Note: the PDK is modified. The flow below ran on IHP SG13G2 with a modified .lib file, in which the cells' delays, pin capacitances and power were randomly rescaled. The results are therefore not those of the original IHP SG13G2. The other PDK files (.lef, .gds, wire RC) are unchanged.

`src/rtl/request_unit.sv`:
```
// Memory request sequencer for the single-cycle core: registers data-memory
// requests, stalls the PC until the access completes, latches a sticky halt.
//
// state     | meaning
// ----------+-------------------------------------------------------------
// IDLE      | fetching; non-memory instructions retire on ihit
// DATA_WAIT | data request outstanding, PC frozen until dhit
// HALTED    | HALT retired; no requests until reset
module request_unit #(
  parameter int CNT_W = 32
) (
  input  logic             CLK,
  input  logic             nRST,
  input  logic             ihit,
  input  logic             dhit,
  input  logic             cu_dREN,
  input  logic             cu_dWEN,
  input  logic             cu_halt,
  output logic             imemREN,
  output logic             dmemREN,
  output logic             dmemWEN,
  output logic             pc_en,
  output logic             halt,
  output logic [CNT_W-1:0] instr_count,
  output logic [CNT_W-1:0] stall_count
);

  localparam logic [1:0] IDLE      = 2'd0;
  localparam logic [1:0] DATA_WAIT = 2'd1;
  localparam logic [1:0] HALTED    = 2'd2;

  localparam logic [CNT_W-1:0] CNT_MAX = '1;

  logic [1:0] state;
  logic       is_idle;
  logic       is_wait;
  logic       halt_take;
  logic       mem_take;
  logic       instr_inc;
  logic       stall_inc;

  assign is_idle   = (state == IDLE);
  assign is_wait   = (state == DATA_WAIT);
  assign halt_take = is_idle & ihit & cu_halt;
  assign mem_take  = is_idle & ihit & !cu_halt & (cu_dREN | cu_dWEN);

  assign imemREN = is_idle;

  always_comb begin
    pc_en = 1'b0;
    if (nRST) begin
      if (is_idle)
        pc_en = ihit & !cu_dREN & !cu_dWEN & !cu_halt;
      else if (is_wait)
        pc_en = dhit;
    end
  end

  // HALT retires without raising pc_en, so it is counted separately
  assign instr_inc = pc_en | halt_take;
  assign stall_inc = (is_idle & !ihit) | (is_wait & !dhit);

  always_ff @(posedge CLK) begin
    if (!nRST) begin
      state   <= IDLE;
      dmemREN <= 1'b0;
      dmemWEN <= 1'b0;
      halt    <= 1'b0;
    end else begin
      case (state)
        IDLE: begin
          if (halt_take) begin
            state <= HALTED;
            halt  <= 1'b1;
          end else if (mem_take) begin
            state   <= DATA_WAIT;
            dmemWEN <= cu_dWEN;
            dmemREN <= cu_dREN & !cu_dWEN;
          end
        end
        DATA_WAIT: begin
          if (dhit) begin
            state   <= IDLE;
            dmemREN <= 1'b0;
            dmemWEN <= 1'b0;
          end
        end
        HALTED: begin
          dmemREN <= 1'b0;
          dmemWEN <= 1'b0;
          halt    <= 1'b1;
        end
        default: begin
          state   <= IDLE;
          dmemREN <= 1'b0;
          dmemWEN <= 1'b0;
        end
      endcase
    end
  end

  always_ff @(posedge CLK) begin
    if (!nRST) begin
      instr_count <= '0;
      stall_count <= '0;
    end else begin
      if (instr_inc && instr_count != CNT_MAX)
        instr_count <= instr_count + 1'b1;
      if (stall_inc && stall_count != CNT_MAX)
        stall_count <= stall_count + 1'b1;
    end
  end

endmodule

```
`config.mk`:
```
export PLATFORM = ihp-sg13g2
export DESIGN_NAME = request_unit
export DESIGN_NICKNAME = d
export VERILOG_FILES = /design/src/rtl/request_unit.sv
export SDC_FILE = /design/constraint.sdc
export NUM_CORES = 1
export LEC_CHECK = 0
export ABC_CLOCK_PERIOD_IN_PS = 2800
export BUFFER_PORTS_ARGS = -buffer_cell sg13g2_buf_2
export CORE_MARGIN = 22
export CORE_UTILIZATION = 56
export DETAILED_ROUTE_END_ITERATION = 10
export GPL_TIMING_DRIVEN = 0
export LIB_FILES = /design/modified/sg13g2_stdcell_typ_1p20V_25C.lib
export PLACE_DENSITY = 0.86
export SKIP_LAST_GASP = 1
export SLEW_MARGIN = 0
export SYNTH_ARGS = -nofsm -noshare
export SYNTH_HDL_FRONTEND = slang
export SYNTH_SLANG_ARGS = --single-unit
```
`constraint.sdc`:
```
create_clock -name CLK -period 2.8 [get_ports CLK]
set_input_delay 0.42 -clock CLK [delete_from_list [all_inputs] [get_ports CLK]]
set_output_delay 0.42 -clock CLK [all_outputs]
set_load 0.05 [all_outputs]
```
`ihp-sg13g2_excerpts/config.mk`:
```
# Some lines of ihp-sg13g2/config.mk
# The design's config.mk overrides what is set with ?=.
export DONT_USE_CELLS += \
sg13g2_lgcp_1 \
sg13g2_sighold \
sg13g2_slgcp_1 \
sg13g2_dfrbp_2
export IO_PLACER_V ?= Metal2
export IO_PLACER_H ?= Metal3
export CORE_MARGIN ?= 17.5
export PLACE_DENSITY ?= 0.65
export MIN_ROUTING_LAYER    ?= Metal2
export MAX_ROUTING_LAYER    ?= Metal5
```
`ihp-sg13g2_excerpts/tech.lef`:
```
# Some lines of ihp-sg13g2/lef/sg13g2_tech.lef
LAYER Metal2
  TYPE ROUTING ;
  DIRECTION VERTICAL ;
  PITCH 0.48 ;
  WIDTH 0.20 ;
END Metal2
LAYER Metal3
  TYPE ROUTING ;
  DIRECTION HORIZONTAL ;
  PITCH 0.42 ;
  WIDTH 0.20 ;
END Metal3
LAYER Metal4
  TYPE ROUTING ;
  DIRECTION VERTICAL ;
  PITCH 0.48 ;
  WIDTH 0.20 ;
END Metal4
LAYER Metal5
  TYPE ROUTING ;
  DIRECTION HORIZONTAL ;
  PITCH 0.42 ;
  WIDTH 0.20 ;
END Metal5
# Some lines of ihp-sg13g2/lef/sg13g2_stdcell.lef
SITE CoreSite
  CLASS CORE ;
  SIZE 0.48 BY 3.78 ;
END CoreSite
```
`ihp-sg13g2_excerpts/setRC.tcl`:
```
# Some lines of ihp-sg13g2/setRC.tcl
# kohm/um and pF/um, for estimates until the routed wires are extracted.
set_layer_rc -layer Metal2 -resistance 2.53519E-03 -capacitance 1.69121E-04
set_layer_rc -layer Metal3 -resistance 1.54329E-03 -capacitance 1.82832E-04
set_layer_rc -layer Metal4 -resistance 6.31424E-04 -capacitance 1.66454E-04
set_layer_rc -layer Metal5 -resistance 6.84051E-04 -capacitance 8.57431E-05
set_wire_rc -signal -resistance 2.07259E-03 -capacitance 1.73072E-04
set_wire_rc -clock -resistance 2.48603E-03 -capacitance 1.44812E-04
```
`ihp-sg13g2_excerpts/modified/cells.lib`:
```
/* modified .lib (not the original values) */
/* An excerpt, not the whole library; the values are the modified ones that the flow read. It holds,
   for a selection of cell families, the type with the most total area after synthesis (run 1). Some
   cells of the worst setup path after synthesis (run 1) are included. Some of that path's arcs have
   their delay table, with only the index points near the path's slews and loads. Of an arc's
   conditions, only those that set its delay on the path are kept. The other tables are samples, cut
   to their first index points. Other cells, attributes and tables are omitted. */
/* /design/modified/sg13g2_stdcell_typ_1p20V_25C.lib (modified) */
library (sg13g2_stdcell_typ_1p20V_25C) {
  delay_model : table_lookup;
  capacitive_load_unit (1,pf);
  leakage_power_unit : "1pW";
  time_unit : "1ns";
  voltage_unit : "1V";
  nom_voltage : 1.2;
  power_lut_template (POWER_7x7ds1) {
    variable_1 : input_transition_time;
    variable_2 : total_output_net_capacitance;
  }
  lu_table_template (TIMING_DELAY_7x7ds1) {
    variable_1 : input_net_transition;
    variable_2 : total_output_net_capacitance;
  }
  power_lut_template (passive_POWER_7x1ds1) {
    variable_1 : input_transition_time;
  }
  cell (sg13g2_a21oi_1) {
    area : 9.072;
    cell_leakage_power : 84.713;
    pin (Y) {
      direction : "output";
      function : "!((A1*A2)+B1)";
      timing () {
        related_pin : "A1";
        timing_sense : negative_unate;
        timing_type : combinational;
        cell_rise (TIMING_DELAY_7x7ds1) {
          index_1 ("0.0186, 0.0966, 0.174");
          index_2 ("0.001, 0.0234, 0.039");
          values ( \
            "0.0487866, 0.185851, 0.279485", \
            "0.0755537, 0.219608, 0.313684", \
            "0.0902061, 0.24799, 0.343262" \
          );
        }
      }
    }
    pin (A1) {
      direction : "input";
      capacitance : 0.0039181;
      rise_capacitance : 0.0038817;
      fall_capacitance : 0.0039545;
    }
    pin (A2) {
      direction : "input";
      capacitance : 0.00396434;
      rise_capacitance : 0.00402457;
      fall_capacitance : 0.00390411;
    }
    pin (B1) {
      direction : "input";
      capacitance : 0.00374178;
      rise_capacitance : 0.00383344;
      fall_capacitance : 0.00365013;
    }
  }
  cell (sg13g2_and2_1) {
    area : 9.072;
    cell_leakage_power : 138.986;
    pin (X) {
      direction : "output";
      function : "(A*B)";
      timing () {
        related_pin : "A";
        timing_sense : positive_unate;
        timing_type : combinational;
        cell_rise (TIMING_DELAY_7x7ds1) {
          index_1 ("0.0186, 0.0966");
          index_2 ("0.001, 0.0234, 0.039");
          values ( \
            "0.100109, 0.203974, 0.269965", \
            "0.148716, 0.25405, 0.319927" \
          );
        }
      }
    }
    pin (A) {
      direction : "input";
      capacitance : 0.00266969;
      rise_capacitance : 0.00267159;
      fall_capacitance : 0.00266778;
    }
    pin (B) {
      direction : "input";
      capacitance : 0.00266293;
      rise_capacitance : 0.00271897;
      fall_capacitance : 0.00260688;
    }
  }
  cell (sg13g2_buf_4) {
    area : 14.5152;
    pin (X) {
      direction : "output";
      function : "A";
      timing () {
        related_pin : "A";
        timing_sense : positive_unate;
        timing_type : combinational;
        cell_fall (TIMING_DELAY_7x7ds1) {
          index_1 ("0.0966, 0.174");
          index_2 ("0.001, 0.0936");
          values ( \
            "0.130797, 0.216222", \
            "0.163128, 0.251286" \
          );
        }
      }
    }
    pin (A) {
      direction : "input";
      capacitance : 0.00433152;
      rise_capacitance : 0.00451526;
      fall_capacitance : 0.00414778;
    }
  }
  cell (sg13g2_buf_8) {
    area : 23.5872;
    cell_leakage_power : 519.518;
    pin (X) {
      direction : "output";
      function : "A";
    }
    pin (A) {
      direction : "input";
      capacitance : 0.010022;
      rise_capacitance : 0.0101894;
      fall_capacitance : 0.00985458;
    }
  }
  cell (sg13g2_dfrbpq_1) {
    area : 48.9888;
    cell_leakage_power : 367.572;
    pin (Q) {
      direction : "output";
      function : "IQ";
      timing () {
        related_pin : "CLK";
        timing_sense : non_unate;
        timing_type : rising_edge;
        cell_rise (TIMING_DELAY_7x7ds1) {
          index_1 ("0.0186, 0.0966");
          index_2 ("0.0648, 0.108");
          values ( \
            "0.569094, 0.77112", \
            "0.633152, 0.835311" \
          );
        }
      }
    }
    pin (CLK) {
      direction : "input";
      capacitance : 0.00304665;
      rise_capacitance : 0.00326629;
      fall_capacitance : 0.0027904;
      internal_power () {
        rise_power (passive_POWER_7x1ds1) {
          index_1 ("0.0186, 0.0966, 0.174");
          values ( \
            "0.0142504, 0.013752, 0.0137861" \
          );
        }
      }
    }
    pin (D) {
      direction : "input";
      capacitance : 0.00156158;
      rise_capacitance : 0.00155048;
      fall_capacitance : 0.00157269;
    }
    pin (RESET_B) {
      direction : "input";
      capacitance : 0.00559533;
      rise_capacitance : 0.00560625;
      fall_capacitance : 0.00558622;
    }
    ff (IQ,IQN) {
      clear : "RESET_B'";
      clocked_on : "CLK";
      next_state : "D";
    }
  }
  cell (sg13g2_inv_1) {
    area : 5.4432;
    cell_leakage_power : 38.432;
    pin (Y) {
      direction : "output";
      function : "!(A)";
      timing () {
        related_pin : "A";
        timing_sense : negative_unate;
        timing_type : combinational;
        cell_rise (TIMING_DELAY_7x7ds1) {
          index_1 ("0.0186, 0.0966, 0.174");
          index_2 ("0.001, 0.0234");
          values ( \
            "0.0232381, 0.0959335", \
            "0.0450117, 0.143938", \
            "0.055889, 0.181964" \
          );
        }
      }
    }
    pin (A) {
      direction : "input";
      capacitance : 0.00381371;
      rise_capacitance : 0.00388254;
      fall_capacitance : 0.00374489;
    }
  }
  cell (sg13g2_mux2_1) {
    area : 18.144;
    cell_leakage_power : 248.802;
    pin (X) {
      direction : "output";
      function : "(!S*A0)+(S*A1)";
      timing () {
        related_pin : "A0";
        timing_sense : positive_unate;
        timing_type : combinational;
        cell_rise (TIMING_DELAY_7x7ds1) {
          index_1 ("0.0186, 0.0966, 0.174");
          index_2 ("0.001, 0.0234, 0.039");
          values ( \
            "0.0800954, 0.151691, 0.196694", \
            "0.1161, 0.188033, 0.233133", \
            "0.1406, 0.213439, 0.258684" \
          );
        }
      }
    }
    pin (A0) {
      direction : "input";
      capacitance : 0.00314202;
      rise_capacitance : 0.00319;
      fall_capacitance : 0.00309403;
    }
    pin (A1) {
      direction : "input";
      capacitance : 0.00325961;
      rise_capacitance : 0.0033074;
      fall_capacitance : 0.00321182;
    }
    pin (S) {
      direction : "input";
      capacitance : 0.00570685;
      rise_capacitance : 0.00575915;
      fall_capacitance : 0.00565455;
    }
  }
  cell (sg13g2_nand4_1) {
    area : 10.8864;
    cell_leakage_power : 51.2802;
    pin (Y) {
      direction : "output";
      function : "!(A*B*C*D)";
      timing () {
        related_pin : "A";
        timing_sense : negative_unate;
        timing_type : combinational;
        cell_fall (TIMING_DELAY_7x7ds1) {
          index_1 ("0.3294, 0.6408");
          index_2 ("0.001, 0.0234, 0.039");
          values ( \
            "0.192098, 0.544236, 0.739077", \
            "0.250032, 0.687549, 0.911647" \
          );
        }
      }
    }
    pin (A) {
      direction : "input";
      capacitance : 0.00324426;
      rise_capacitance : 0.00327979;
      fall_capacitance : 0.00320873;
    }
    pin (B) {
      direction : "input";
      capacitance : 0.00340168;
      rise_capacitance : 0.00351089;
      fall_capacitance : 0.00329247;
    }
    pin (C) {
      direction : "input";
      capacitance : 0.00342285;
      rise_capacitance : 0.00354641;
      fall_capacitance : 0.00329928;
    }
    pin (D) {
      direction : "input";
      capacitance : 0.00338925;
      rise_capacitance : 0.00352704;
      fall_capacitance : 0.00325148;
    }
  }
  cell (sg13g2_nor2_1) {
    area : 7.2576;
    cell_leakage_power : 67.9973;
    pin (Y) {
      direction : "output";
      function : "!(A+B)";
      internal_power () {
        related_pin : "B";
        rise_power (POWER_7x7ds1) {
          index_1 ("0.0186, 0.0966");
          index_2 ("0.001, 0.0234");
          values ( \
            "0.00352113, 0.00417972", \
            "0.00338963, 0.00378045" \
          );
        }
      }
    }
    pin (A) {
      direction : "input";
      capacitance : 0.0031319;
      rise_capacitance : 0.00310255;
      fall_capacitance : 0.00316126;
    }
    pin (B) {
      direction : "input";
      capacitance : 0.00300663;
      rise_capacitance : 0.00308255;
      fall_capacitance : 0.0029307;
    }
  }
  cell (sg13g2_nor4_2) {
    area : 21.7728;
    pin (Y) {
      direction : "output";
      function : "!(A+B+C+D)";
      timing () {
        related_pin : "B";
        timing_sense : negative_unate;
        timing_type : combinational;
        cell_rise (TIMING_DELAY_7x7ds1) {
          index_1 ("0.174, 0.3294, 0.6408");
          index_2 ("0.001, 0.0468, 0.078");
          values ( \
            "0.21946, 0.63513, 0.909336", \
            "0.253132, 0.694722, 0.970403", \
            "0.293759, 0.80075, 1.08847" \
          );
        }
      }
    }
    pin (A) {
      direction : "input";
      capacitance : 0.00593165;
      rise_capacitance : 0.00586312;
      fall_capacitance : 0.00600016;
    }
    pin (B) {
      direction : "input";
      capacitance : 0.00588867;
      rise_capacitance : 0.0058708;
      fall_capacitance : 0.00590654;
    }
    pin (C) {
      direction : "input";
      capacitance : 0.00584222;
      rise_capacitance : 0.00587115;
      fall_capacitance : 0.00581329;
    }
    pin (D) {
      direction : "input";
      capacitance : 0.00569999;
      rise_capacitance : 0.00589024;
      fall_capacitance : 0.00550974;
    }
  }
  cell (sg13g2_o21ai_1) {
    area : 9.072;
    cell_leakage_power : 112.71;
    pin (Y) {
      direction : "output";
      function : "!((A1+A2)*B1)";
      timing () {
        related_pin : "A2";
        timing_sense : negative_unate;
        timing_type : combinational;
        cell_rise (TIMING_DELAY_7x7ds1) {
          index_1 ("0.0186, 0.0966");
          index_2 ("0.001, 0.0234");
          values ( \
            "0.0900651, 0.333201", \
            "0.135362, 0.388068" \
          );
        }
      }
    }
    pin (A1) {
      direction : "input";
      capacitance : 0.00401214;
      rise_capacitance : 0.00412237;
      fall_capacitance : 0.00390191;
    }
    pin (A2) {
      direction : "input";
      capacitance : 0.00397531;
      rise_capacitance : 0.00419777;
      fall_capacitance : 0.00375286;
    }
    pin (B1) {
      direction : "input";
      capacitance : 0.00381946;
      rise_capacitance : 0.00392655;
      fall_capacitance : 0.00371237;
    }
  }
  cell (sg13g2_or4_1) {
    area : 14.5152;
    cell_leakage_power : 106.734;
    pin (X) {
      direction : "output";
      function : "(A+B+C+D)";
      timing () {
        related_pin : "A";
        timing_sense : positive_unate;
        timing_type : combinational;
        cell_rise (TIMING_DELAY_7x7ds1) {
          index_1 ("0.0186, 0.0966, 0.174");
          index_2 ("0.001, 0.0234, 0.039");
          values ( \
            "0.0709275, 0.144051, 0.190445", \
            "0.116162, 0.189124, 0.235534", \
            "0.147419, 0.221678, 0.267919" \
          );
        }
      }
    }
    pin (A) {
      direction : "input";
      capacitance : 0.00300191;
      rise_capacitance : 0.00301718;
      fall_capacitance : 0.00298663;
    }
    pin (B) {
      direction : "input";
      capacitance : 0.00289669;
      rise_capacitance : 0.00293741;
      fall_capacitance : 0.00285599;
    }
    pin (C) {
      direction : "input";
      capacitance : 0.00285869;
      rise_capacitance : 0.00291783;
      fall_capacitance : 0.00279957;
    }
    pin (D) {
      direction : "input";
      capacitance : 0.00276346;
      rise_capacitance : 0.00288442;
      fall_capacitance : 0.00264249;
    }
  }
  cell (sg13g2_tiehi) {
    area : 7.2576;
    cell_leakage_power : 56.9048;
    pin (L_HI) {
      direction : "output";
      function : "1";
    }
  }
  cell (sg13g2_xor2_1) {
    area : 14.5152;
    cell_leakage_power : 136.765;
    pin (X) {
      direction : "output";
      function : "(A^B)";
      timing () {
        related_pin : "B";
        timing_sense : positive_unate;
        timing_type : combinational;
        when : "!A";
        cell_rise (TIMING_DELAY_7x7ds1) {
          index_1 ("0.174, 0.3294");
          index_2 ("0.001, 0.0234");
          values ( \
            "0.16061, 0.325337", \
            "0.200219, 0.365351" \
          );
        }
      }
      internal_power () {
        related_pin : "B";
        rise_power (POWER_7x7ds1) {
          index_1 ("0.0186, 0.0966");
          index_2 ("0.001, 0.0234, 0.039");
          values ( \
            "0.012394, 0.0116637, 0.0112861", \
            "0.0111785, 0.0110817, 0.0108378" \
          );
        }
      }
    }
    pin (A) {
      direction : "input";
      capacitance : 0.00637725;
      rise_capacitance : 0.00645315;
      fall_capacitance : 0.00630134;
    }
    pin (B) {
      direction : "input";
      capacitance : 0.00570053;
      rise_capacitance : 0.00579061;
      fall_capacitance : 0.00561044;
    }
  }
}
```
# results with the modified .lib
Cells and area after synthesis (run 1), for the excerpt's cell types
{"cell_type": "dfrbpq_1", "n": 69, "area_um2": 3380.2}
{"cell_type": "nor2_1", "n": 61, "area_um2": 442.7}
{"cell_type": "xor2_1", "n": 26, "area_um2": 377.4}
{"cell_type": "nand4_1", "n": 26, "area_um2": 283.0}
{"cell_type": "and2_1", "n": 23, "area_um2": 208.7}
{"cell_type": "a21oi_1", "n": 10, "area_um2": 90.7}
{"cell_type": "mux2_1", "n": 5, "area_um2": 90.7}
{"cell_type": "o21ai_1", "n": 9, "area_um2": 81.6}
{"cell_type": "buf_8", "n": 3, "area_um2": 70.8}
{"cell_type": "inv_1", "n": 13, "area_um2": 70.8}
{"cell_type": "nor4_2", "n": 2, "area_um2": 43.5}
{"cell_type": "buf_4", "n": 2, "area_um2": 29.0}
{"cell_type": "or4_1", "n": 2, "area_um2": 29.0}
{"cell_type": "tiehi", "n": 1, "area_um2": 7.3}
{"cell_type": "other types (20)", "n": 134, "area_um2": 1406.0}
{"cell_type": "total", "n": 386, "area_um2": 6611.6}

Cell delays on the worst setup path before layout (run 1)
OpenSTA, ideal clock, no wires.
{"block": "synth_launch", "path_kind": "flip-flop to flip-flop", "launch_clk_at_ns": 0.0000}
{"cell_type": "dfrbpq_1", "arc": "CLK->Q", "edges": "rise->rise", "input_slew_ns": 0.0000, "fanout": 6, "output_load_pF": 0.0700, "cell_delay_ns": 0.5783, "t_out_ns": 0.5783}
{"cell_type": "nand4_1", "arc": "A->Y", "edges": "rise->fall", "input_slew_ns": 0.4902, "fanout": 3, "output_load_pF": 0.0119, "cell_delay_ns": 0.4154, "t_out_ns": 0.9937}
{"cell_type": "nor4_2", "arc": "B->Y", "edges": "fall->rise", "input_slew_ns": 0.3500, "fanout": 10, "output_load_pF": 0.0315, "cell_delay_ns": 0.5524, "t_out_ns": 1.5461}
{"cell_type": "nand3_1", "arc": "C->Y", "edges": "rise->fall", "input_slew_ns": 0.4976, "fanout": 1, "output_load_pF": 0.0042, "cell_delay_ns": 0.2509, "t_out_ns": 1.7970}
{"cell_type": "buf_4", "arc": "A->X", "edges": "fall->fall", "input_slew_ns": 0.1582, "fanout": 8, "output_load_pF": 0.0264, "cell_delay_ns": 0.1806, "t_out_ns": 1.9777}
{"cell_type": "o21ai_1", "arc": "A2->Y", "edges": "fall->rise", "input_slew_ns": 0.0522, "fanout": 1, "output_load_pF": 0.0058, "cell_delay_ns": 0.1624, "t_out_ns": 2.1401}
{"cell_type": "xor2_1", "arc": "B->X", "edges": "rise->rise", "input_slew_ns": 0.1841, "fanout": 1, "output_load_pF": 0.0031, "cell_delay_ns": 0.1785, "t_out_ns": 2.3186}
{"cell_type": "nor2_1", "arc": "B->Y", "edges": "rise->fall", "input_slew_ns": 0.1250, "fanout": 1, "output_load_pF": 0.0016, "cell_delay_ns": 0.0733, "t_out_ns": 2.3919}
{"block": "synth_path_end", "arrival_time_ns": 2.3919, "required_time_ns": 2.5840, "setup_slack_ns": 0.1920}

# results with the modified .lib
==> results of run 1 <==
==> cell families after synthesis <==
family	count (synthesis)
AOI/OAI and AO/OA	27
muxes	5
DFF	69
xor gates and xnor gates	46
and+or+nand+nor	211
buffers and inverters	27
other	1
==> cell type report <==
type	instances	area, sq um	share of cell area [%]
sequential	69	3380	40.1
timing repair buffer	96	838	9.93
clock buffer	28	492	5.83
buffer	14	169	2.00
tie	69	501	5.93
multi-input combinational	289	2990	35.4
inverter	13	70.8	0.839
==> where the power goes <==
group | total [mW] | internal (mW) | switching, mW
sequential | 1.74 | 1.73 | 0.00900
combinational | 0.118 | 0.0418 | 0.0762
clock | 0.963 | 0.653 | 0.310
==> through the flow <==
stage / worst slack, ns / std cells / power (mW) / hold WS (ns)
finish: 0.129 / 578 / 2.82 / 0.256
global route: -0.0420 / 578 / 2.89 / 0.247
CTS: 0.000989 / 570 / 2.83 / 0.235
detailed placement: -0.0560 / 541 / 1.88 / 0.499
global placement: 0.231 / 528 / 1.88 / 0.483
floorplan: 0.192 / 454 / 1.85 / 0.602
==> worst min-delay path, stage by stage <==
cell and delay [ns]:
buf_1 0.11, o21ai_1 0.09, nor2b_1 0.06
==> cells in the mapped netlist (all sizes together) (3+ instances only) <==
cell type	number
nor3	21
and3	8
a21o	3
mux2	5
nor4	10
and2	23
nor2	61
nand4	26
o21ai	9
xor2	26
buf	14
xnor2	20
nand2	23
a21oi	10
dfrbpq	69
and4	5
a22oi	3
nand3	19
nor2b	7
inv	13
==> sequential cells by signal (all words and copies together) (netlist names) <==
register and cells:
halt 1, stall_count 32, dmemWEN 1, dmemREN 1, state 2, instr_count 32
==> layer usage <==
layer,vias to the layer above,global-route usage [%],part of all wire [%]
Metal5,-,0,0.20
Metal3,115,11.3,41
Metal2,1415,21.1,55
Metal4,5,0,4.2
Metal1,1698,-,-
==> worst max-delay path by stage <==
stage | start | to | slack (ns) | depth (start not counted)
after floorplan | instr_count[23] | instr_count[0] | 0.19 | 7
after global placement | nRST | instr_count[25] | 0.23 | 7
after detailed placement | nRST | instr_count[29] | -0.06 | 9
after CTS | stall_count[5] | stall_count[29] | 0.001 | 9
after global routing | stall_count[8] | stall_count[27] | -0.04 | 9
final | stall_count[8] | stall_count[29] | 0.13 | 9
==> timing repair <==
| action | CTS | global route |
|---|---|---|
| setup buffers | 1 | 8 |
| pin swaps | 1 | 3 |
| resized for setup | 0 | 1 |
| hold endpoints to repair | 0 | 0 |
| setup endpoints to repair | 1 | 11 |
| hold buffers | 0 | 0 |
==> results.txt, run 1 <==
Synthesis inferred 69 register bits. The leakage power of the design came out at 207 nW. The run finished, with violations left. The number of buffer and inverter stages on the critical path is 3. The maximum fanout along the worst path came out at 8. The clock tree from TritonCTS is done. The detailed-routed wire length on Metal3 came out at 5400 um. The tree is rooted in a buf_4. The routed length on Metal2 is 7240 um.

The biggest area contributor in the post-synthesis netlist is dfrbpq_1. STA classifies the critical path endpoint as a flop. The Metal4 wire length is 560 um. After synthesis, the largest family of logic cells by area is simple AND/OR/NAND/NOR gates. The number of nets in the finished design is 576. The critical path's largest stage delay is 0.43 ns. In this run the critical register-to-register path is captured at stall_count[29]. The H-tree was split into 4 levels.

The worst hold path belongs to the class input pin to flop. The final cell area excluding filler cells is 0.00844 sq mm. The sequential fraction of the synthesis area came out at 51.1%. The achievable frequency is 374 MHz. The per-cell routed wire length came out at 22.9 um. The number of max-fanout violations in the final report came out at 1.

The routed design could run at a clock period as short as 2.67 ns. For this design, the sink count on the clock tree is 69. Measured against its own limit, the worst slew margin works out to 78.2%.

The library cell used most frequently in the layout, excluding fill and tap cells, is buf_2. The inserted tap cell count came out at 0. The worst setup path is of the flop to flop kind. From synthesis to final layout, the design area changed by 27.6%. The ratio of final minimum period to clock period came out at 95.4%. Setup violations remaining at the end of the flow were counted as 0.

The power density over cell area is 334 mW/mm^2. The final-report max-slew violation count came out at 0. Entering global routing, the biggest net connects 17 pins. In this run the critical register-to-register path is launched from stall_count[8]. The final reports fail on max-fanout violations. The final wirelength is 13,200 um. The number of cell rows came out at 28. The first-pass GRT wire length is 20,400 um. The most used flip-flop cell after synthesis is dfrbpq_1.

Adding up every negative setup slack in the final design gives 0 ns. The number of antenna diodes came out at 0. The number of I/O port buffers came out at 74. The number of nets with antenna violations after routing is 0. The startpoint identified for the worst hold timing path is nRST. The count of endpoints failing hold in the final timing report is 0. Traced cell by cell, the critical path runs through and4_1 -> nand3_1 -> nor3_2 -> buf_2 -> buf_8 -> buf_1 -> nand4_1 -> xor2_1 -> nor2_1.

The share of layout cells above drive strength 1 came out at 20.9%. The die covers 0.0233 sq mm. Between clock sinks in the finished design, the worst skew comes to 0.00706 ns. The floorplan core area came out at 0.0115 sq mm. Cells fill 73.5% of the core in the end. The number of remaining DRC errors is 0. The signal arrival time at the worst endpoint is 2.93 ns.

Of the post-synthesis cell area, the dominant cell type holds 51.1%. The number of cells traversed by the worst hold path is 3. The overall die width came out at 153 um. The final HPWL from detailed placement is 10,300 um.

In this run, CTS created clock tree buffers numbering 17. The detail-routed via count per cell is 5.59. The overall fraction of global-route tracks in use came out at 7.80%.

The clock reaches the later pin of the worst-skew pair after 0.49 ns. The via total after detailed routing came out at 3,233. After detailed placement, the total cell area comes to 0.00787 sq mm. The mean instance size in the synthesized netlist is 17.1 sq um.

The portion of synthesized area spent on multiplexers is 1.37%. The path depth of the worst reg2reg path came out at 9. Ranked by total cell area, the synthesized netlist is headed by dfrbpq_1, nor2_1, xor2_1. The number of global-route vias before repair came out at 3,100.

The worst min-delay path endpoint is stall_count[20]. The netlist uses 34 different library cells. Broken down by cell family, the worst path's largest delay share belongs to simple AND/OR/NAND/NOR gates.

The share of synthesized cell area in and, or, nand and nor gates came out at 29.6%. The max capacitance violation total came out at 0. The I/O pin count is 76. The maximum clock insertion buffer count came out at 2. The xor/xnor share of the synthesized area came out at 10.1%. Among all stages on the critical path, the largest delay is contributed by dfrbpq_1. The number of antenna violations at the first check in global routing is 0. The required time of the critical path is 3.06 ns.

The register-to-register setup slack is 0.13 ns. The DRC marker count from the first detailed-route iteration came out at 227. The transition time at the pin with the least slew margin is 0.546 ns.

The total iterations of the first detailed-routing run came out at 4. For this configuration, the core starts out at a cell density of 57.6%. The clock-pin slew of the registers on the worst-case setup and hold paths is 0.05 ns. The overall die height is 153 um. The final global-route overflow total came out at 0.

The instance count of the mapped netlist is 386. The filler cell count in the final layout is 542. Routability-driven placement finished with a final weighted congestion of 0.527. IR analysis of the VDD net gives a maximum drop of 3.87 mV.

The startpoint type of the worst setup path is a flop. The library cells used most frequently in the layout, excluding fill and tap cells, are buf_2, dfrbpq_1, tiehi, nor2_1. The total number of yosys warnings is 1. The post-synthesis compound-gate area fraction is 4.11%. The synthesized area came out at 0.00661 sq mm.
Power figures use the tool's default switching activity.
==> run 2: changes to the inputs <==
ABC_AREA = 1   (was unset)
CORE_UTILIZATION = 57   (was 56)
# results with the modified .lib
==> run 2 against run 1 <==
Effect of this change:
- the flow finishes with violations (max-fanout violations, negative setup slack)
- utilization grew 22 points
- design area grew 39%
- via count grew 84%
- sequential power is essentially flat
- register-to-register slack lost 2.2 ns
- worst hold slack gained 0.014 ns
- sequential share of layout area shrank 11 points
- synthesized cell count grew 31%
- largest cell class is now multi-input gates
==> results.txt, run 2 <==
After synthesis, the most frequently instantiated cells are a21oi_1, inv_1, dfrbpq_1, nor2_1, nand2_1. The slowest stage of the critical path is the nand3_1 cell. STA classifies the critical path endpoint as a flop. The top cell types in the final layout, fill and taps aside, are buf_1, buf_2, inv_1, tiehi, dfrbpq_1. Derived from the worst setup path, the maximum achievable clock frequency is 207 MHz.

The number of remaining DRC errors came out at 0. For this run, the number of standard cells in the final layout without fillers is 864. The worst supply voltage drop on vdd is 6.30 mV.

The highest layer touched by signal routing is Metal5. The number of max-fanout violations in the final report is 1. The signal arrival time at the worst endpoint is 5.12 ns. The class of the most critical hold timing path is input pin to flop. The filler cell count in the final layout came out at 194. The area overhead of the layout relative to synthesis is 63.5%. By area the synthesized netlist is led by dfrbpq_1, a21oi_1, inv_1. The combinational cell fraction of total power is 12.1%. The total number of yosys warnings is 1. Once the floorplan was initialized, standard cells occupied 58.4% of the core.

The routed design uses 10,600 um of Metal3 wire. Yosys instantiated no cell more often than a21oi_1. The cell chosen for the clock root is buf_4. The number of antenna violations at the first check in global routing came out at 0. The design internal power came out at 2.60 mW. Tracing the worst setup path back leads to its startpoint at stall_count[1]. The placed instance count is 666.

76 I/O pins were placed. The clock latency reported for the late side of the worst-skew pair came out at 0.51 ns. Entering global routing, the biggest net connects 17 pins. The post-placement setup slack came out at -2.70 ns.

The average instance in the mapped netlist occupies 14.2 sq um. For flop-to-flop paths, the worst setup slack is -2.04 ns. Net switching is 18.1% of the power. The final-report max-slew violation count came out at 0. The final global-route overflow total is 0. The DRC marker count from the first detailed-route iteration came out at 821. The critical path in this run is classified as flop to flop. The ratio of final minimum period to clock period came out at 173%. The routed length on Metal2 came out at 13,300 um. The final HPWL from detailed placement came out at 12,700 um. The share of the synthesized area in the top cell type is 47.2%.

The switching power is 0.575 mW. The Metal4 wire length came out at 7420 um. The endpoint identified for the worst register-to-register timing path is stall_count[19]. TritonCTS built the clock tree.

The die outline area is 0.0244 sq mm. The first-pass GRT wire length is 38,400 um. The post-route total power is 3.18 mW.

The sequential fraction of the synthesis area came out at 47.2%. The overall fraction of global-route tracks in use is 14.6%. The beginning of the worst hold path is nRST. The number of antenna diodes came out at 0. Input and output buffers added on the ports amount to 75. The footprint of the flip-flops and latches came out at 0.00339 sq mm. Sequential cells burn 54.6% of the power.

Setup violations remaining at the end of the flow were counted as 64. The number of nets in the finished design came out at 858. CTS built an H-tree with a depth of 4. The worst clock skew came out at 0.0158 ns. Among cell families on the critical path, the largest total delay comes from simple AND/OR/NAND/NOR gates. The worst hold slack came out at 0.270 ns. Setup slack on the critical path of the routed design comes to -2.04 ns. The max capacitance violation total is 0.

The number of nets with antenna violations after routing is 0. The minimum clock period is 4.84 ns. The count of endpoints failing hold in the final timing report came out at 0. The combined area of the multi-input logic cells came out at 0.00363 sq mm. The maximum clock insertion buffer count came out at 2. The synthesized area came out at 0.00717 sq mm.

The biggest area contributor in the post-synthesis netlist is dfrbpq_1. In this run the static leakage power is 134 nW. The TritonCTS buffer count came out at 17. The number of buffer and inverter stages on the critical path came out at 5.

Setup repair after global routing could not meet its margin everywhere. The inserted tap cell count is 0. The number of global-route vias before repair came out at 5,030. Along the worst path, the maximum fanout reaches 8. Summed over all layers, the routed wires come to 31,400 um.

The number of cells traversed by the worst hold path came out at 3. Leaving out fill and tap cells, the most frequent cell in the layout is buf_1. The power density over cell area is 271 mW/mm^2. The critical path's largest stage delay is 0.38 ns. The total iterations of the first detailed-routing run is 5.

The checks that failed: max-fanout violations, negative setup slack. The overall die width came out at 156 um. Clock-pin slew was measured on the worst setup and hold paths at 0.06 ns.

The path depth of the worst reg2reg path came out at 20. The via total after detailed routing is 5,939. For this run, the leading register cell type out of synthesis is dfrbpq_1. The share of total power dissipated in the clock network is 33.4%.

The distinct cell type count after synthesis came out at 30. The number of cell rows is 29. The largest registers in the layout are instr_count: 32 flops, stall_count: 32 flops, state: 2 flops. The post-layout utilization of the core came out at 95.6%. The detail-routed via count per cell is 6.87.

The register bit count reported by yosys came out at 69. The clock sink count is 69. For the pin with the worst max-slew slack, the measured transition is 0.595 ns. The core region is 0.0123 sq mm.

The per-cell routed wire length came out at 36.3 um. The required time of the critical path came out at 3.08 ns. The run finished, with violations left. In this run the critical register-to-register path is launched from stall_count[1].

After technology mapping, the gate count stands at 505. Traced cell by cell, the critical path runs through nand2_2 -> nor3_2 -> nand4_1 -> buf_2 -> nor3_2 -> nand3_1 -> buf_2 -> nor3_2 -> nand3_1 -> nor3_2 -> nand3_1 -> nor3_2 -> nand3_1 -> nor3_2 -> a21oi_2 -> buf_8 -> buf_16 -> nor2b_1 -> inv_1 -> a21oi_2. The share of layout cells above drive strength 1 came out at 37.7%. The tightest slew margin relative to the limit came out at 76.3%. The overall die height is 156 um. The path with the worst hold slack has its endpoint at instr_count[28]. The cell that appears most often on the critical path is nor3_2. The last weighted congestion value of the routability-driven placer is 0.506. The worst setup path is launched from a flop.
-- run 2: worst max path at each step --
stage / end / cells past startpoint
after floorplan: stall_count[6] / 16
after global placement: stall_count[3] / 16
after detailed placement: instr_count[21] / 17
after CTS: stall_count[6] / 18
after global routing: stall_count[10] / 20
final: stall_count[19] / 20
-- run 2: cell families (layout without fill, tap and decap cells) --
group / Yosys count / in the layout / synth area share [%]
AO/OA/AOI/OAI: 107 / 107 / 14.0
XOR/XNOR: 22 / 22 / 4.46
buffers and inverters: 110 / 401 / 9.67
flip-flops: 69 / 69 / 47.2
other: 1 / 69 / 0.101
AND/OR/NAND/NOR: 196 / 196 / 24.6
-- run 2: worst reg2reg max path: stages, from the launching register on --
cell and delay (ns):
dfrbpq_2 0.34, nand2_2 0.13, nor3_2 0.21, nand4_1 0.20
buf_2 0.20, nor3_2 0.19, nand3_1 0.20, buf_2 0.18
nor3_2 0.23, nand3_1 0.29, nor3_2 0.24, nand3_1 0.38
nor3_2 0.30, nand3_1 0.33, nor3_2 0.30, a21oi_2 0.27
buf_8 0.20, buf_16 0.12, nor2b_1 0.12, inv_1 0.09
a21oi_2 0.07
-- run 2: layer usage --
metal	global-route usage, %	up-vias
Metal5	0	-
Metal4	4.46	25
Metal3	16.8	849
Metal2	40.9	2760
Metal1	-	2305
-- run 2: power groups by stage --
stage	combinational, mW	clock, mW	sequential [mW]
6_report	0.383	1.06	1.73
5_1_grt	0.392	1.09	1.73
4_1_cts	0.285	1.00	1.73
3_5_place_dp	0.194	0	1.76
3_3_place_gp	0.178	0	1.76
2_1_floorplan	0.128	0	1.78
-- run 2: final cells by class --
type / count / share of cell area [%]
Buffer: 16 / 3.00
Clock buffer: 32 / 4.44
Inverter: 92 / 4.49
Multi-Input combinational cell: 325 / 31.0
Sequential cell: 69 / 29.0
Tie cell: 69 / 4.27
Timing Repair Buffer: 261 / 23.8
-- run 2: through the flow --
| stage | area [sq um] | TNS (ns) |
|---|---|---|
| 3_5_place_dp | 8830 | -149.19 |
| 5_1_grt | 11700 | -123.34 |
| 4_1_cts | 11200 | -75.15 |
| 3_3_place_gp | 8700 | -115.80 |
| 6_report | 11700 | -115.24 |
| 2_1_floorplan | 8020 | -87.10 |
-- run 2: timing repair --
| item | 4_1_cts | 5_1_grt |
|---|---|---|
| pin swaps | 41 | 40 |
| hold buffers | 0 | 0 |
| gates cloned | 0 | 0 |
| endpoints found under the hold margin | 0 | 0 |
| resized for setup | 95 | 88 |
| setup buffers | 175 | 35 |
| setup endpoints to repair | 64 | 64 |
==> run 3: changes to the inputs <==
CORE_MARGIN = 24   (was 22)
# results with the modified .lib
==> run 3 against run 2 <==
Effect of this change:
- the run now fails in 5_1_grt
- synthesized cell count stayed put
- synthesized area stayed put
==> results.txt, run 3 <==
The largest total area in the synthesized netlist belongs to dfrbpq_1. The TritonCTS buffer count is 17. The H-tree was split into 4 levels.

Counting instances in the post-synthesis netlist gives the leading cell types as a21oi_1, inv_1, dfrbpq_1, nor2_1, nand2_1. The maximum number of pins on one net before global-route repair came out at 17. The number of cell rows is 29. The total number of yosys warnings is 1.

The die is 160 um wide. By area the synthesized netlist is led by dfrbpq_1, a21oi_1, inv_1. The worst-slack endpoint at the end of global-route timing repair is stall_count[3]$_SDFFE_PN0P_/D. The synthesized area is 0.00717 sq mm.

The final HPWL from detailed placement came out at 12,100 um. After the last repair the worst path ends at a register input. The run stopped with a tool error. The last weighted congestion value of the routability-driven placer is 0.512. The instance count of the mapped netlist is 505.

The initial utilization of the core area, before any placement, comes to 58.4%. The number of buffers inserted by hold repair at cts came out at 0. A synthesized cell averages 14.2 sq um.

The run ended at 5_1_grt. The overall die height is 160 um. The distinct cell type count after synthesis is 30. Among all flip-flop cells after synthesis, the most frequent one is dfrbpq_1. The tree is rooted in a buf_4.

The number of I/O port buffers came out at 75. The tool reported: "[ERROR DPL-0038] Utilization greater than 100%, impossible to legalize". The maximum clock insertion buffer count is 2. By instance count, the leading cell after synthesis is a21oi_1. The share of the synthesized area in the top cell type came out at 47.2%. The share of the Yosys chip area taken by registers is 47.2%.

The synthesized design contains 69 register bits. The clock sink count came out at 69. The I/O pin count came out at 76.
-- run 3: cell counts after synthesis --
Identical to the previous run, type by type.
-- run 3: cell families after synthesis --
kind of cell	synth area share (%)
compound gates	14.0
xor+xnor	4.46
buf+inv	9.67
flops	47.2
other cells	0.101
simple gates	24.6
-- run 3: repair_timing --
item,in CTS
resized for setup,92
setup buffers,256
cloned,0
pin swaps,44
endpoints found under the setup margin,64
-- run 3: through the flow --
| step | area [sq um] | setup WS (ns) | hold slack, ns | cells | setup TNS (ns) |
|---|---|---|---|---|---|
| global placement | 8700 | -2.02 | 0.463 | 648 | -116.75 |
| CTS | 11800 | -1.33 | 0.209 | 934 | -76.93 |
| floorplan | 8020 | -1.47 | 0.555 | 573 | -87.10 |
| detailed placement | 8830 | -2.78 | 0.467 | 666 | -150.94 |
==> run 4: changes to the inputs <==
CORE_UTILIZATION = 40   (was 57)
PLACE_DENSITY = unset   (was 0.86)
PLACE_DENSITY_LB_ADDON = 0.15   (was unset)
# results with the modified .lib
==> run 4 against run 3 <==
Effect of this change:
- the flow now finishes, with violations (max-fanout violations, negative setup slack)
==> results.txt, run 4 (synthesized netlist as in run 2, its figures left out) <==
The maximum number of pins on one net before global-route repair came out at 17. The design internal power is 2.61 mW. The tightest slew margin relative to the limit came out at 78.3%.

The first routing iteration left 376 violations. The number of I/O port buffers came out at 75. The clock sink count is 69. 0 antenna diodes ended up in the layout. The maximum clock insertion buffer count came out at 2. The number of antenna violations at the first check in global routing was 0. The share of layout cells above drive strength 1 came out at 35.3%. The kind of cell adding the most delay to the critical path is simple AND/OR/NAND/NOR gates. The leakage power of the design came out at 372 nW. Traced cell by cell, the critical path runs through nand2_2 -> nor3_2 -> nand4_1 -> buf_2 -> nor3_2 -> buf_2 -> nand3_1 -> nor3_2 -> buf_1 -> nand3_1 -> nor3_2 -> nand3_1 -> nor3_2 -> nand3_1 -> nor3_2 -> a21oi_2 -> buf_8 -> buf_16 -> buf_16 -> nor2_2 -> inv_2 -> a21oi_2. The number of nets with antenna violations after routing came out at 0.

The power density over cell area is 263 mW/mm^2. The fraction of Metal4 tracks used by global routing came out at 1.14%. The post-layout utilization of the core is 68.9%. The library cell used most frequently in the layout, excluding fill and tap cells, is buf_1.

The I/O pin count is 76. The run finished, with violations left. The cell chosen for the clock root is buf_4.

The via total after detailed routing came out at 4,626. The worst hold path belongs to the class input pin to flop. In this design, the stage delay of the slowest critical-path cell is 0.34 ns. The filler cell count in the final layout is 849. Among the stages of the critical path, the cell type that occurs most often is nor3_2. The overall fraction of global-route tracks in use is 8.76%.

The final HPWL from detailed placement is 12,500 um. The total iterations of the first detailed-routing run is 4. The final setup slack of the worst path is -1.47 ns.

The post-route total power is 3.10 mW. After clock tree synthesis, the flow added hold-fix buffers numbering 0. The worst supply voltage drop on vdd is 2.57 mV. The top cell types in the final layout, fill and taps aside, are buf_1, buf_2, inv_1, tiehi, dfrbpq_1. Global routing finished with a remaining overflow of 0. For the worst setup path, the data required time is 3.08 ns.

The worst clock skew came out at 0.0104 ns. For this floorplan the total number of well-tap instances is 0. The smallest clock period supported by the final layout is computed as 4.27 ns. The last weighted congestion value of the routability-driven placer is 0.507. The number of cell rows is 34. The worst setup path is captured at a flop. Setup repair after global routing could not meet its margin everywhere. The instance area after placement came out at 0.00883 sq mm. The number of remaining DRC errors is 0. At the pin with the least slew margin, the transition time is 0.543 ns. The final cell area excluding filler cells came out at 0.0118 sq mm. The achievable frequency is 234 MHz. The floorplan step defined a core boundary enclosing 0.0171 sq mm.

The TritonCTS buffer count is 17. The first global-routing pass estimated 32,800 um of wire. The worst hold slack came out at 0.218 ns.

The signal arrival time at the worst endpoint came out at 4.54 ns. The fraction of power spent switching nets is 15.9%. The number of max-fanout violations in the final report is 1. The detail-routed via count per cell is 5.26. The peak-usage layer in the global routing report is Metal2. The number of failing setup endpoints in the final timing report came out at 64. The max capacitance violation total came out at 0.

The multi-input combinational cells in the finished layout cover a total of 0.00358 sq mm. The share of total power in sequential cells came out at 55.8%. The final-report max-slew violation count came out at 0.

In this run the horizontal extent of the chip is 182 um. The share of total power dissipated in combinational logic is 11.7%. In this run the number of H-tree levels came out at 4. The standard cell with the maximum stage delay on the critical path is dfrbpq_2. The setup path with the least slack is of type flop to flop. The overall die height is 182 um.

From synthesis to final layout, the design area changed by 64.9%. The die outline area came out at 0.0331 sq mm. The number of nets in the finished design came out at 873. The power share of the clock group came out at 32.4%. The per-cell routed wire length is 24.2 um.

The switching power came out at 0.495 mW. The later pin in the worst-skew pair is clocked with a latency of 0.49 ns. The number of buffer and inverter stages on the critical path came out at 7. The Metal2 track utilization from global routing came out at 23.7%. The global routing usage on Metal3 is 11.7%. STA classifies the critical path startpoint as a flop. The final critical path takes up 152% of the cycle. The count of endpoints failing hold in the final timing report is 0. The clock-pin slew of the registers on the worst-case setup and hold paths came out at 0.05 ns.

In this run the worst path has a maximum fanout of 8. The largest registers in the layout are instr_count: 32 flops, stall_count: 32 flops, state: 2 flops. The checks that failed: max-fanout violations, negative setup slack. The final layout contains routed wiring with a total length of 21,300 um. The number of global-route vias before repair came to 4,696. Once the floorplan was initialized, standard cells occupied 41.8% of the core. TritonCTS built the clock tree. The footprint of the flip-flops and latches came out at 0.00339 sq mm.
==> run 4: power groups by stage <==
| stage | clock network, mW | logic [mW] | registers [mW] |
|---|---|---|---|
| 3_3_place_gp | 0 | 0.183 | 1.76 |
| 3_5_place_dp | 0 | 0.196 | 1.76 |
| 5_1_grt | 1.08 | 0.381 | 1.73 |
| 2_1_floorplan | 0 | 0.128 | 1.78 |
| 6_report | 1.01 | 0.364 | 1.73 |
| 4_1_cts | 1.02 | 0.316 | 1.73 |
==> run 4: final cells by class <==
| type | count | share of cell area, % |
|---|---|---|
| Multi-Input combinational cell | 325 | 30.3 |
| Sequential cell | 69 | 28.7 |
| Timing Repair Buffer | 276 | 24.7 |
| Inverter | 92 | 4.47 |
| Clock buffer | 32 | 4.41 |
| Tie cell | 69 | 4.24 |
| Buffer | 16 | 3.16 |
==> run 4: worst register-to-register path, stage delays in order, from the launching register on <==
cell	delay, ns
dfrbpq_2	0.34
nand2_2	0.12
nor3_2	0.15
nand4_1	0.18
buf_2	0.17
nor3_2	0.14
buf_2	0.17
nand3_1	0.20
nor3_2	0.20
buf_1	0.15
nand3_1	0.20
nor3_2	0.19
nand3_1	0.28
nor3_2	0.23
nand3_1	0.26
nor3_2	0.26
a21oi_2	0.20
buf_8	0.18
buf_16	0.11
buf_16	0.11
nor2_2	0.09
inv_2	0.05
a21oi_2	0.06
==> run 4: worst paths after layout <==
| path | from | cells past startpoint | end | slack, ns |
|---|---|---|---|---|
| worst max-delay path | stall_count[1] | 22 | stall_count[9] | -1.47 |
| worst min register to register | halt | 2 | halt | 0.48 |
| worst max register to register | stall_count[1] | 22 | stall_count[9] | -1.47 |
| worst min-delay path | nRST | 3 | instr_count[29] | 0.22 |
==> run 4: metal layers <==
| metal | wire length [um] | share of wire, % |
|---|---|---|
| Metal2 | 11800 | 56 |
| Metal3 | 7900 | 37 |
| Metal4 | 1500 | 7.1 |
| Metal5 | 0 | 0 |
==> run 4: through the flow <==
| step | cells | setup TNS, ns | setup slack [ns] |
|---|---|---|---|
| after floorplan | 573 | -87.10 | -1.47 |
| after global placement | 648 | -124.41 | -2.14 |
| after detailed placement | 666 | -148.48 | -2.65 |
| after CTS | 903 | -84.26 | -1.48 |
| after global routing | 879 | -104.18 | -1.70 |
| final | 879 | -86.91 | -1.47 |
==> run 4: repair_timing <==
action,in CTS,in global routing
gates resized for setup,107,65
pin swaps,44,35
hold endpoints to repair,0,0
setup endpoints to repair,64,64
setup buffers,234,32
